[config.mk]
export PLATFORM = asap7
export DESIGN_NAME = puf_challenge_ctrl
export DESIGN_NICKNAME = d
export VERILOG_FILES = /design/src/rtl/puf_challenge_ctrl.sv
export SDC_FILE = /design/constraint.sdc
export NUM_CORES = 1
export LEC_CHECK = 0
export BUFFER_PORTS_ARGS = -buffer_cell BUFx2_ASAP7_75t_R
export CORE_MARGIN = 0.5
export CORE_UTILIZATION = 40
export CORNER = TC
export CTS_BUF_LIST = BUFx2_ASAP7_75t_R
export CTS_CLUSTER_SIZE = 28
export DETAILED_ROUTE_END_ITERATION = 16
export HOLD_SLACK_MARGIN = 15.0
export PLACE_DENSITY = 0.68
export SYNTH_ARGS = -nofsm -noshare
export SYNTH_HDL_FRONTEND = slang
export SYNTH_SLANG_ARGS = --single-unit
[constraint.sdc]
# times in ps, capacitances in fF
create_clock -name clk -period 480 [get_ports clk]
set_clock_uncertainty 15 [all_clocks]
set_input_delay 120 -clock clk [delete_from_list [all_inputs] [get_ports clk]]
set_output_delay 120 -clock clk [all_outputs]
set_load 1 [all_outputs]
[src/rtl/puf_challenge_ctrl.sv]
// Arbiter-PUF challenge sequencer: an LFSR drives the mux chain through precharge/race/sample
// phases and shifts one arbiter decision per round into the response word.
module puf_challenge_ctrl #(
  parameter int unsigned CHAL_W = 32,
  parameter int unsigned RESP_W = 16,
  parameter int unsigned SETTLE = 8
) (
  input  logic              clk,
  input  logic              rst,
  input  logic              start,
  input  logic              abort,
  input  logic [CHAL_W-1:0] seed,
  input  logic              arb_out,
  output logic [CHAL_W-1:0] challenge,
  output logic              launch,
  output logic              busy,
  output logic [RESP_W-1:0] response,
  output logic              resp_valid,
  input  logic              resp_ack
);

  localparam int unsigned BitW = $clog2(RESP_W + 1);
  // Middle tap sits at bit 21 for the 32-bit polynomial; narrower chains fall back to the midpoint.
  localparam int unsigned TapB = (CHAL_W > 22) ? 21 : CHAL_W / 2;

  localparam logic [2:0] StIdle   = 3'd0;
  localparam logic [2:0] StLoad   = 3'd1;
  localparam logic [2:0] StPre    = 3'd2;
  localparam logic [2:0] StRace   = 3'd3;
  localparam logic [2:0] StSample = 3'd4;
  localparam logic [2:0] StDone   = 3'd5;

  logic [2:0]        state_q, state_d;
  logic [7:0]        cnt_q, cnt_d;
  logic [BitW-1:0]   bit_q, bit_d;
  logic [CHAL_W-1:0] lfsr_q, lfsr_d;
  logic [CHAL_W-1:0] challenge_q, challenge_d;
  logic [RESP_W-1:0] response_q, response_d;
  logic              launch_q, launch_d;
  logic              busy_q, busy_d;
  logic              resp_valid_q, resp_valid_d;

  logic [CHAL_W-1:0] lfsr_step;
  logic [CHAL_W-1:0] seed_fixed;
  logic              phase_end;
  logic              in_run;

  assign lfsr_step  = {lfsr_q[CHAL_W-2:0],
                       lfsr_q[CHAL_W-1] ^ lfsr_q[TapB] ^ lfsr_q[1] ^ lfsr_q[0]};
  assign seed_fixed = (seed == '0) ? CHAL_W'(1) : seed;
  assign phase_end  = (cnt_q == 8'(SETTLE - 1));
  assign in_run     = (state_q == StLoad) || (state_q == StPre) ||
                      (state_q == StRace) || (state_q == StSample);

  always_comb begin
    state_d     = state_q;
    cnt_d       = cnt_q;
    bit_d       = bit_q;
    lfsr_d      = lfsr_q;
    challenge_d = challenge_q;
    response_d  = response_q;
    case (state_q)
      StIdle: begin
        if (start) begin
          state_d     = StLoad;
          lfsr_d      = seed_fixed;
          challenge_d = seed_fixed;
          bit_d       = '0;
          cnt_d       = '0;
          response_d  = '0;
        end
      end
      StLoad: begin
        state_d = StPre;
        cnt_d   = '0;
      end
      StPre: begin
        if (phase_end) begin
          state_d = StRace;
          cnt_d   = '0;
        end else begin
          cnt_d = cnt_q + 8'd1;
        end
      end
      StRace: begin
        if (phase_end) begin
          state_d = StSample;
          cnt_d   = '0;
        end else begin
          cnt_d = cnt_q + 8'd1;
        end
      end
      StSample: begin
        // First decision shifts all the way up to the MSB by the end of the run.
        response_d  = (response_q << 1) | RESP_W'(arb_out);
        lfsr_d      = lfsr_step;
        challenge_d = lfsr_step;
        bit_d       = bit_q + BitW'(1);
        cnt_d       = '0;
        state_d     = (bit_q == BitW'(RESP_W - 1)) ? StDone : StPre;
      end
      StDone: begin
        if (resp_ack) state_d = StIdle;
      end
      default: state_d = StIdle;
    endcase

    if (abort && in_run) begin
      state_d     = StIdle;
      cnt_d       = '0;
      bit_d       = '0;
      lfsr_d      = lfsr_q;
      challenge_d = challenge_q;
      response_d  = response_q;
    end
  end

  // Outputs are registered from the next state so they line up with the state they describe.
  always_comb begin
    launch_d     = (state_d == StRace);
    busy_d       = (state_d != StIdle) && (state_d != StDone);
    resp_valid_d = (state_d == StDone);
  end

  always_ff @(posedge clk or posedge rst) begin
    if (rst) begin
      state_q      <= StIdle;
      cnt_q        <= '0;
      bit_q        <= '0;
      lfsr_q       <= CHAL_W'(1);
      challenge_q  <= '0;
      response_q   <= '0;
      launch_q     <= 1'b0;
      busy_q       <= 1'b0;
      resp_valid_q <= 1'b0;
    end else begin
      state_q      <= state_d;
      cnt_q        <= cnt_d;
      bit_q        <= bit_d;
      lfsr_q       <= lfsr_d;
      challenge_q  <= challenge_d;
      response_q   <= response_d;
      launch_q     <= launch_d;
      busy_q       <= busy_d;
      resp_valid_q <= resp_valid_d;
    end
  end

  assign challenge  = challenge_q;
  assign launch     = launch_q;
  assign busy       = busy_q;
  assign response   = response_q;
  assign resp_valid = resp_valid_q;

endmodule

==> results.cfg, run 1 <==
[timing]
fin_crit_sh_pct = 80.2
slew_violations = 0
finalSetupViolCount = 0
min_period_ps = 385
worst_slack_ps = 95.0
relSlewSlack_pct = 42.7
fin_setup_tns_ps = 0
hold_viol = 0
fmax_ghz = 2.60
rsz0062_at_grt = false
worstMarginPinSlew_ps = 183

[clock_tree]
cts_tree = built
cts_made_buffers = 9
clockBufferDepth = 2
root_buffer = BUFx2
htree_levels = 3
cts_resized = 0
postCtsSetupBuffers = 0
clock_latency_ps = 65
postCtsHoldBufs = 0
clk_pin_slew_ps = 35
clock-sinks = 68

[cells_and_area]
layout.cells.most_common_list = 98 x BUFx2, 68 x DFFASRHQNx1, 68 x TIEHIx1, 66 x INVx1, 34 x NAND2x1
mostFrequentLayoutCell = BUFx2
diodes = 0
stdcell_count = 619
finish.net_count = 566
design_area_sq_um = 65.6
area_delta_synth_final_pct = 16.8
final_layout_size_suffix_gt1_share_pct = 32.1

[placement]
dp_hpwl_microns = 814
gp_congestion = 0.551
dp.cells = 603
place_area_sq_um = 64.5
port_buffers = 88
dp_slack_ps = 98.6

[status]
status = finished clean

[yosys]
synth_area_leader_cell = DFFASRHQNx1
synth_area_per_cell_sq_um = 0.137
ys.flop_type = DFFASRHQNx1
syn_inst = 409
ys_top_cells_by_area = DFFASRHQNx1 46%, OA211x2 6.6%, AOI21x1 6.4%
async_reset_ff_share_pct = 100
seq_area_frac_synth_pct = 45.9
synth_seq_cells = 68
synth_top_area_share_pct = 45.9
yosys_warnings = 1
ys_types = 35
syn_area_sq_um = 56.1

[grt]
grt_remaining_overflow = 0
grt_pass1_vias = 3740
grt_max_degree = 59
track_usage_pct = 8.48
grt_pass1_wl_mm = 1.77

[power_and_ir_drop]
power_mw = 0.569
peakVddDrop_mv = 2.55
power.density_nw_per_um2 = 8680
p_leak_nw = 45.2

[floorplan]
die_w_microns = 12.8
ios = 89
start_util_pct = 41.1
core_area_sq_um = 137
row_count = 43
fp.dieH_microns = 12.8
die-area_sq_um = 165

[worst_setup_path]
critical_path_class = reg -> reg
endpoint_kind = flip-flop
startpoint_type = flip-flop
worstPathRequired_ps = 511
cp.arrival_ps = 416
critical_path_peak_fanout = 58

[route]
num_vias = 4046
dr_wl_m3_microns = 529
wl_mm = 1.11
m2Wirelength_microns = 424
route.m4.wl_microns = 115
wl_per_cell_microns = 1.79
routed.top_layer = M5
post-route-drc-count = 0
drt-initial-drc-count = 157
drt_pass1_iterations = 4
vias_per_cell = 6.54
antenna_left = 0

[hold_path]
hold_class = reg -> reg

[job]
cap_violations = 0
worst max-delay path: stages, from the launching register on:
cell and delay, ps:
DFFASRHQNx1 104, INVx1 40, NAND2x2 59, BUFx6f 59
NAND2x1 15, OA211x2 40, AOI21x1 14
synthesized netlist by cell type (3+ instances only):
master	count
AND2x2	9
AND3x1	8
AO21x1	17
AOI21x1	31
BUFx2	41
BUFx3	8
DFFASRHQNx1	68
INVx1	67
NAND2x1	34
NOR2x1	6
OA211x2	32
OA21x2	4
OAI21x1	22
OR3x1	21
OR4x1	10
OR5x1	3
XOR2x2	3
stage by stage:
step	hold WS (ps)	utilization, %
2_1_floorplan	39.8	-
3_3_place_gp	42.3	47.2
3_5_place_dp	42.7	47.2
4_1_cts	40.9	48.0
5_1_grt	43.0	48.0
6_report	40.5	48.0
kinds of logic after synthesis:
group,after synthesis,share of synthesized area (%)
buf+inv,119,12.5
other cells,1,0.0779
flops,68,45.9
simple gates,103,17.2
xor+xnor,5,1.43
compound gates,113,22.9
layout make-up:
class | count | area [sq um]
timing repair buffer | 93 | 6.97
clock buffer | 10 | 0.729
fill | 768 | 71.1
multi-input combinational | 221 | 23.3
tap | 86 | 2.51
tie | 68 | 2.97
inverter | 67 | 2.95
sequential | 68 | 25.8
clock inverter | 6 | 0.394
metal layers:
layer | GRT usage (%) | up-vias
M7 | 0 | -
M6 | 0 | 0
M5 | 3.13 | 0
M4 | 2.78 | 52
M3 | 15.8 | 243
M2 | 20.1 | 2250
M1 | - | 1501
registers in the layout, indices dropped and copies added (netlist names):
signal      cells
lfsr_q         32
response       16
cnt_q           8
bit_q           5
state_q         3
busy            1
challenge       1
launch          1
resp_valid      1
path summary, 6_finish.rpt:
kind | cells past startpoint | to | from | slack [ps]
min | 1 | challenge[0] | challenge[0] | 41
min reg2reg | 1 | challenge[0] | challenge[0] | 41
min in group asynchronous | 2 | cnt_q[5] | rst | 67
max reg2reg | 6 | lfsr_q[10] | state_q[2] | 95
max in group asynchronous | 3 | lfsr_q[3] | rst | 278
max | 6 | lfsr_q[10] | state_q[2] | 95
power by group:
group	switching [mW]	internal, mW
clock network	0.0596	0.0247
registers	0.0497	0.201
logic	0.119	0.115
total	0.228	0.341
Power figures use the tool's default switching activity.
==> inputs of run 2 (changes only) <==
--- a/config.mk
+++ b/config.mk
@@ -5,6 +5,7 @@
 export SDC_FILE = /design/constraint.sdc
 export NUM_CORES = 1
 export LEC_CHECK = 0
+export ABC_AREA = 1
 export BUFFER_PORTS_ARGS = -buffer_cell BUFx2_ASAP7_75t_R
 export CORE_MARGIN = 0.5
 export CORE_UTILIZATION = 40
@@ -13,7 +14,7 @@
 export CTS_CLUSTER_SIZE = 28
 export DETAILED_ROUTE_END_ITERATION = 16
 export HOLD_SLACK_MARGIN = 15.0
-export PLACE_DENSITY = 0.68
+export PLACE_DENSITY = 0.67
 export SYNTH_ARGS = -nofsm -noshare
 export SYNTH_HDL_FRONTEND = slang
 export SYNTH_SLANG_ARGS = --single-unit
==> constraint.sdc (replaced) <==
# times in ps, capacitances in fF
create_clock -name clk -period 380 [get_ports clk]
set_clock_uncertainty 15 [all_clocks]
set_input_delay 95 -clock clk [delete_from_list [all_inputs] [get_ports clk]]
set_output_delay 95 -clock clk [all_outputs]
set_load 1 [all_outputs]
==> run 2 against run 1 <==
  * First-iteration DRC count down 36%
  * Critical path depth up 2
  * Combinational power up 68%
  * Synthesized area up 4.5%
  * Clock power up 28%
  * Core utilization down 0.074 points
  * Sequential cell count unchanged
  * Design area up 4.5%
  * Sequential share of layout area down 1.7 points
  * Via count up 2.4%
  * Worst setup slack worse by 62 ps
  * Register-to-register slack worse by 62 ps
  * Critical endpoint is now lfsr_q[11]
==> results.cfg, run 2 <==
[yosys]
seq_area_frac_synth_pct = 43.9
netlist_top_cells_count = 76 x INVx1, 72 x AO21x1, 68 x DFFASRHQNx1
syn_area_sq_um = 58.7
ys.flop_type = DFFASRHQNx1
ys_top_cells_by_area = DFFASRHQNx1 44%, AO21x1 11%, AND2x2 10%
async_reset_ff_share_pct = 100
synth_area_per_cell_sq_um = 0.127
synth.most_common_cell = INVx1
syn_inst = 461
synth_area_leader_cell = DFFASRHQNx1
yosys_warnings = 1
synth_seq_cells = 68
synth_top_area_share_pct = 43.9
ys_types = 30

[clock_tree]
cts_tree = built
clk_pin_slew_ps = 31
clock-sinks = 68
postCtsHoldBufs = 0
cts_resized = 0
cts_made_buffers = 9
clockBufferDepth = 2
htree_levels = 3
postCtsSetupBuffers = 0
root_buffer = BUFx2
clock_latency_ps = 65

[power_and_ir_drop]
power_mw = 0.779
p_leak_nw = 48.7
p_sw_share_pct = 38.5
power.internal_mw = 0.479
power_frac_comb_pct = 50.5
power_switching_mw = 0.300
seqPwrFrac_pct = 35.6
power.density_nw_per_um2 = 11400
clockPowerShare_pct = 13.9
peakVddDrop_mv = 2.84

[worst_setup_path]
worstPathRequired_ps = 411
critical_path_class = reg -> reg
critical_path_peak_fanout = 48
cp.arrival_ps = 378
startpoint = state_q[2]
startpoint_type = flip-flop
reg2reg_from = state_q[2]
endpoint_kind = flip-flop

[timing]
whs_ps = 30.5
fin_setup_tns_ps = 0
finalSetupViolCount = 0
fmax_ghz = 2.89
slew_violations = 0
fin_crit_sh_pct = 91.2
hold_viol = 0
relSlewSlack_pct = 60.4
rsz0062_at_grt = false
worstMarginPinSlew_ps = 127
min_period_ps = 347

[floorplan]
row_count = 44
die-area_sq_um = 172
die_w_microns = 13.1
ios = 89
fp.dieH_microns = 13.1
start_util_pct = 41.0
core_area_sq_um = 143

[cells_and_area]
layout.cells.most_common_list = 101 x BUFx2, 75 x INVx1, 72 x AO21x1, 68 x DFFASRHQNx1, 68 x TIEHIx1
mostFrequentLayoutCell = BUFx2
stdcell_count = 678
final_layout_size_suffix_gt1_share_pct = 36.3
finish.net_count = 623
post-route-util_pct = 47.9
regMostFlops = lfsr_q
diodes = 0
largest_reg_flops = 32
area_delta_synth_final_pct = 16.9

[grt]
grt_pass1_vias = 3889
track_usage_pct = 8.46
grt_max_degree = 50
grt_pass1_wl_mm = 1.80
grt_remaining_overflow = 0

[job]
cap_violations = 0

[route]
drt-initial-drc-count = 100
num_vias = 4144
antenna_left = 0
m2Wirelength_microns = 415
vias_per_cell = 6.11
route.m4.wl_microns = 107
wl_mm = 1.11
drt_pass1_iterations = 4
post-route-drc-count = 0
dr_wl_m3_microns = 545
wl_per_cell_microns = 1.64
routed.top_layer = M5

[placement]
dp.cells = 662
dp_hpwl_microns = 818
gp_congestion = 0.560
port_buffers = 88

[status]
status = finished clean

[hold_path]
hold_class = in -> async
==> run 2: cell types whose count changed in the layout (fill, tap and decap cells not counted), moves of 13 or more <==
cell,before,now
AND2x2,9,67
AO21x1,17,72
OA211x2,32,0
AOI21x1,31,11
NAND2x1,34,14
OR3x1,21,3
OAI21x1,22,6
AND3x1,8,23
NOR2x1,6,19
==> run 2: critical path, cell delays in order (launching register included) <==
cell and delay [ps]:
DFFASRHQNx1 91, INVx2 31, NOR2x2 22, NAND2x2 17, INVx2 13, NOR2x2 12, BUFx3 54, AND2x2 39
AO21x2 16
==> run 2: layer usage <==
layer / track usage (%) / vias to the layer above
M3: 16.6 / 239
M4: 2.77 / 65
M2: 19.2 / 2239
M1: - / 1601
M5: 2.91 / 0
M7: 0 / -
M6: 0 / 0
==> run 2: worst paths after layout <==
| kind | slack [ps] | cells after the start | end |
|---|---|---|---|
| worst max-delay path | 33 | 8 | lfsr_q[11] |
| worst min register to register | 43 | 1 | bit_q[1] |
| worst max register to register | 33 | 8 | lfsr_q[11] |
| max in group asynchronous | 224 | 3 | resp_valid |
| worst min-delay path | 31 | 2 | response[1] |
| min in group clk | 43 | 1 | bit_q[1] |
==> run 2: cells by family (layout without fill, tap and decap cells) <==
logic type	after synthesis	after routing	share of synthesized area, %
and+or+nand+nor	145	145	23.0
buffers and inverters	128	190	12.6
AOI/OAI and AO/OA	112	112	18.5
DFF	68	68	43.9
xor gates and xnor gates	7	7	1.91
other	1	68	0.0746
==> run 2: final cells by class <==
| type | instances | area [sq um] |
|---|---|---|
| clock buffer | 13 | 0.948 |
| clock inverter | 3 | 0.175 |
| fill | 814 | 74.5 |
| inverter | 79 | 3.51 |
| multi-input combinational | 264 | 25.5 |
| sequential | 68 | 25.8 |
| tap | 88 | 2.57 |
| tie | 68 | 2.97 |
| timing repair buffer | 95 | 7.14 |
==> run 2: power by group through the flow <==
stage,Clock (mW),Sequential (mW),Combinational (mW)
2_1_floorplan,0,0.281,0.358
3_3_place_gp,0,0.283,0.391
3_5_place_dp,0,0.284,0.395
4_1_cts,0.111,0.278,0.396
5_1_grt,0.119,0.281,0.416
6_report,0.108,0.278,0.393
==> run 2: metrics by stage <==
stage | worst slack (ps) | instance area (sq um)
after global placement | 51.5 | 67.4
after floorplan | 9.71 | 61.6
final | 33.4 | 68.6
after global routing | 23.7 | 68.6
after CTS | 38.2 | 68.6
after detailed placement | 44.4 | 67.4
==> inputs of run 3 (changes only) <==
==> constraint.sdc (replaced) <==
# times in ps, capacitances in fF
create_clock -name clk -period 412 [get_ports clk]
set_clock_uncertainty 15 [all_clocks]
set_input_delay 103 -clock clk [delete_from_list [all_inputs] [get_ports clk]]
set_output_delay 103 -clock clk [all_outputs]
set_load 1 [all_outputs]
==> run 3 against run 2 <==
  * Via count is essentially flat
  * Clock-buffer cell count shrank 4
  * Non-clock buffer count shrank 1
  * Die area is the same
  * Hold slack gained 12 ps
  * Fmax shrank 0.32%
  * Global-route usage shrank 0.16 points
  * Clock power shrank 9%
  * Critical path type unchanged
  * Largest cell class unchanged
==> results.cfg, run 3 (synthesis gave the netlist of run 2 again) <==
[route]
drt-initial-drc-count = 72
drt_pass1_iterations = 3
antenna_left = 0
num_vias = 4147
wl_mm = 1.10
vias_per_cell = 6.13
wl_per_cell_microns = 1.62
post-route-drc-count = 0

[timing]
relSlewSlack_pct = 54.6
rsz0062_at_grt = false
fin_crit_sh_pct = 84.4
hold_viol = 0
fmax_ghz = 2.88
whs_ps = 42.7
worst_slack_ps = 64.3
finalSetupViolCount = 0
fin_setup_tns_ps = 0
slew_violations = 0
min_period_ps = 348
worstMarginPinSlew_ps = 145

[hold_path]
hold_path_depth = 1
min_to = bit_q[1]
hp-start = bit_q[1]
hold_class = reg -> reg

[worst_setup_path]
reg2reg_from = state_q[2]
cp_slowest_cell = DFFASRHQNx1
crit_buf_inv = 3
crit_family = buffers and inverters
startpoint = state_q[2]
critical_path_class = reg -> reg
cp.arrival_ps = 381
reg2reg_depth = 8
rrSetupSlack_ps = 64
worstPathRequired_ps = 445
startpoint_type = flip-flop
path_cells = INVx2 > NOR2x2 > NAND2x2 > INVx2 > NOR2x2 > BUFx3 > AND2x2 > AO21x1
critical_path_peak_fanout = 48
r2r-end = lfsr_q[28]
cpPeakStageDelay_ps = 91
endpoint_kind = flip-flop

[floorplan]
row_count = 44
die-area_sq_um = 172
core_area_sq_um = 143
fp.dieH_microns = 13.1
ios = 89
start_util_pct = 41.0
die_w_microns = 13.1

[clock_tree]
clk_pin_slew_ps = 32
clock-sinks = 68
cts_made_buffers = 9
postCtsSetupBuffers = 0
clockBufferDepth = 2
htree_levels = 3
cts_resized = 0
cts_tree = built
postCtsHoldBufs = 0
root_buffer = BUFx2
clock_latency_ps = 66

[power_and_ir_drop]
power_frac_comb_pct = 50.5
seqPwrFrac_pct = 35.7
power.internal_mw = 0.435
power_switching_mw = 0.281
power.density_nw_per_um2 = 10500
peakVddDrop_mv = 2.30
p_sw_share_pct = 39.2
p_leak_nw = 48.7
clockPowerShare_pct = 13.7

[grt]
grt_remaining_overflow = 0
grt_max_degree = 50
track_usage_pct = 8.30
grt_pass1_vias = 3931
grt_pass1_wl_mm = 1.78

[cells_and_area]
largest_reg_flops = 32
regMostFlops = lfsr_q
final_layout_size_suffix_gt1_share_pct = 36.2
design_area_sq_um = 68.5
finish.net_count = 622
mostFrequentLayoutCell = BUFx2
regArea_sq_um = 25.8
fill_cells = 791
diodes = 0
multiInputGateArea_sq_um = 25.5
stdcell_count = 677
area_delta_synth_final_pct = 16.8
layout.cells.most_common_list = 97 x BUFx2, 75 x INVx1, 72 x AO21x1, 68 x DFFASRHQNx1, 68 x TIEHIx1

[placement]
port_buffers = 88
place_area_sq_um = 67.4
dp.cells = 661
gp_congestion = 0.561
dp_slack_ps = 77.4
dp_hpwl_microns = 804

[job]
cap_violations = 0

[status]
status = finished clean
-- run 3: power groups by stage --
stage	Clock, mW	Sequential, mW	Combinational, mW
2_1_floorplan	0	0.259	0.330
3_3_place_gp	0	0.262	0.360
3_5_place_dp	0	0.263	0.362
4_1_cts	0.101	0.257	0.364
5_1_grt	0.106	0.259	0.381
6_report	0.0984	0.256	0.362
-- run 3: per-layer routing --
layer | global-route usage [%] | wire (microns)
M3 | 17.2 | 554
M7 | 0 | 0
M4 | 2.96 | 99
M2 | 18.3 | 407
M6 | 0 | 0
M5 | 1.89 | 35
-- run 3: cell type report --
cell class / instances / share of cell area [%]
flip-flops and latches: 68 / 37.6
multi-input cells: 264 / 37.2
repair buffers: 94 / 10.4
inverters: 79 / 5.13
tie cells: 68 / 4.34
well taps: 88 / 3.75
clock buffers: 9 / 0.958
clock inverters: 7 / 0.660
-- run 3: how the worst max path moves through the flow --
stage / slack (ps) / to / cells past startpoint
after detailed placement: 77 / challenge[0] / 7
after global placement: 80 / response[1] / 8
after floorplan: 34 / lfsr_q[0] / 1
after CTS: 73 / lfsr_q[31] / 8
final: 64 / lfsr_q[28] / 8
after global routing: 60 / lfsr_q[31] / 8
-- run 3: per-stage QoR --
stage               total power [mW]  util [%]
floorplan                      0.589         -
global placement               0.622      47.1
global route                   0.747      47.9
CTS                            0.722      47.9
finish                         0.716      47.9
detailed placement             0.625      47.1
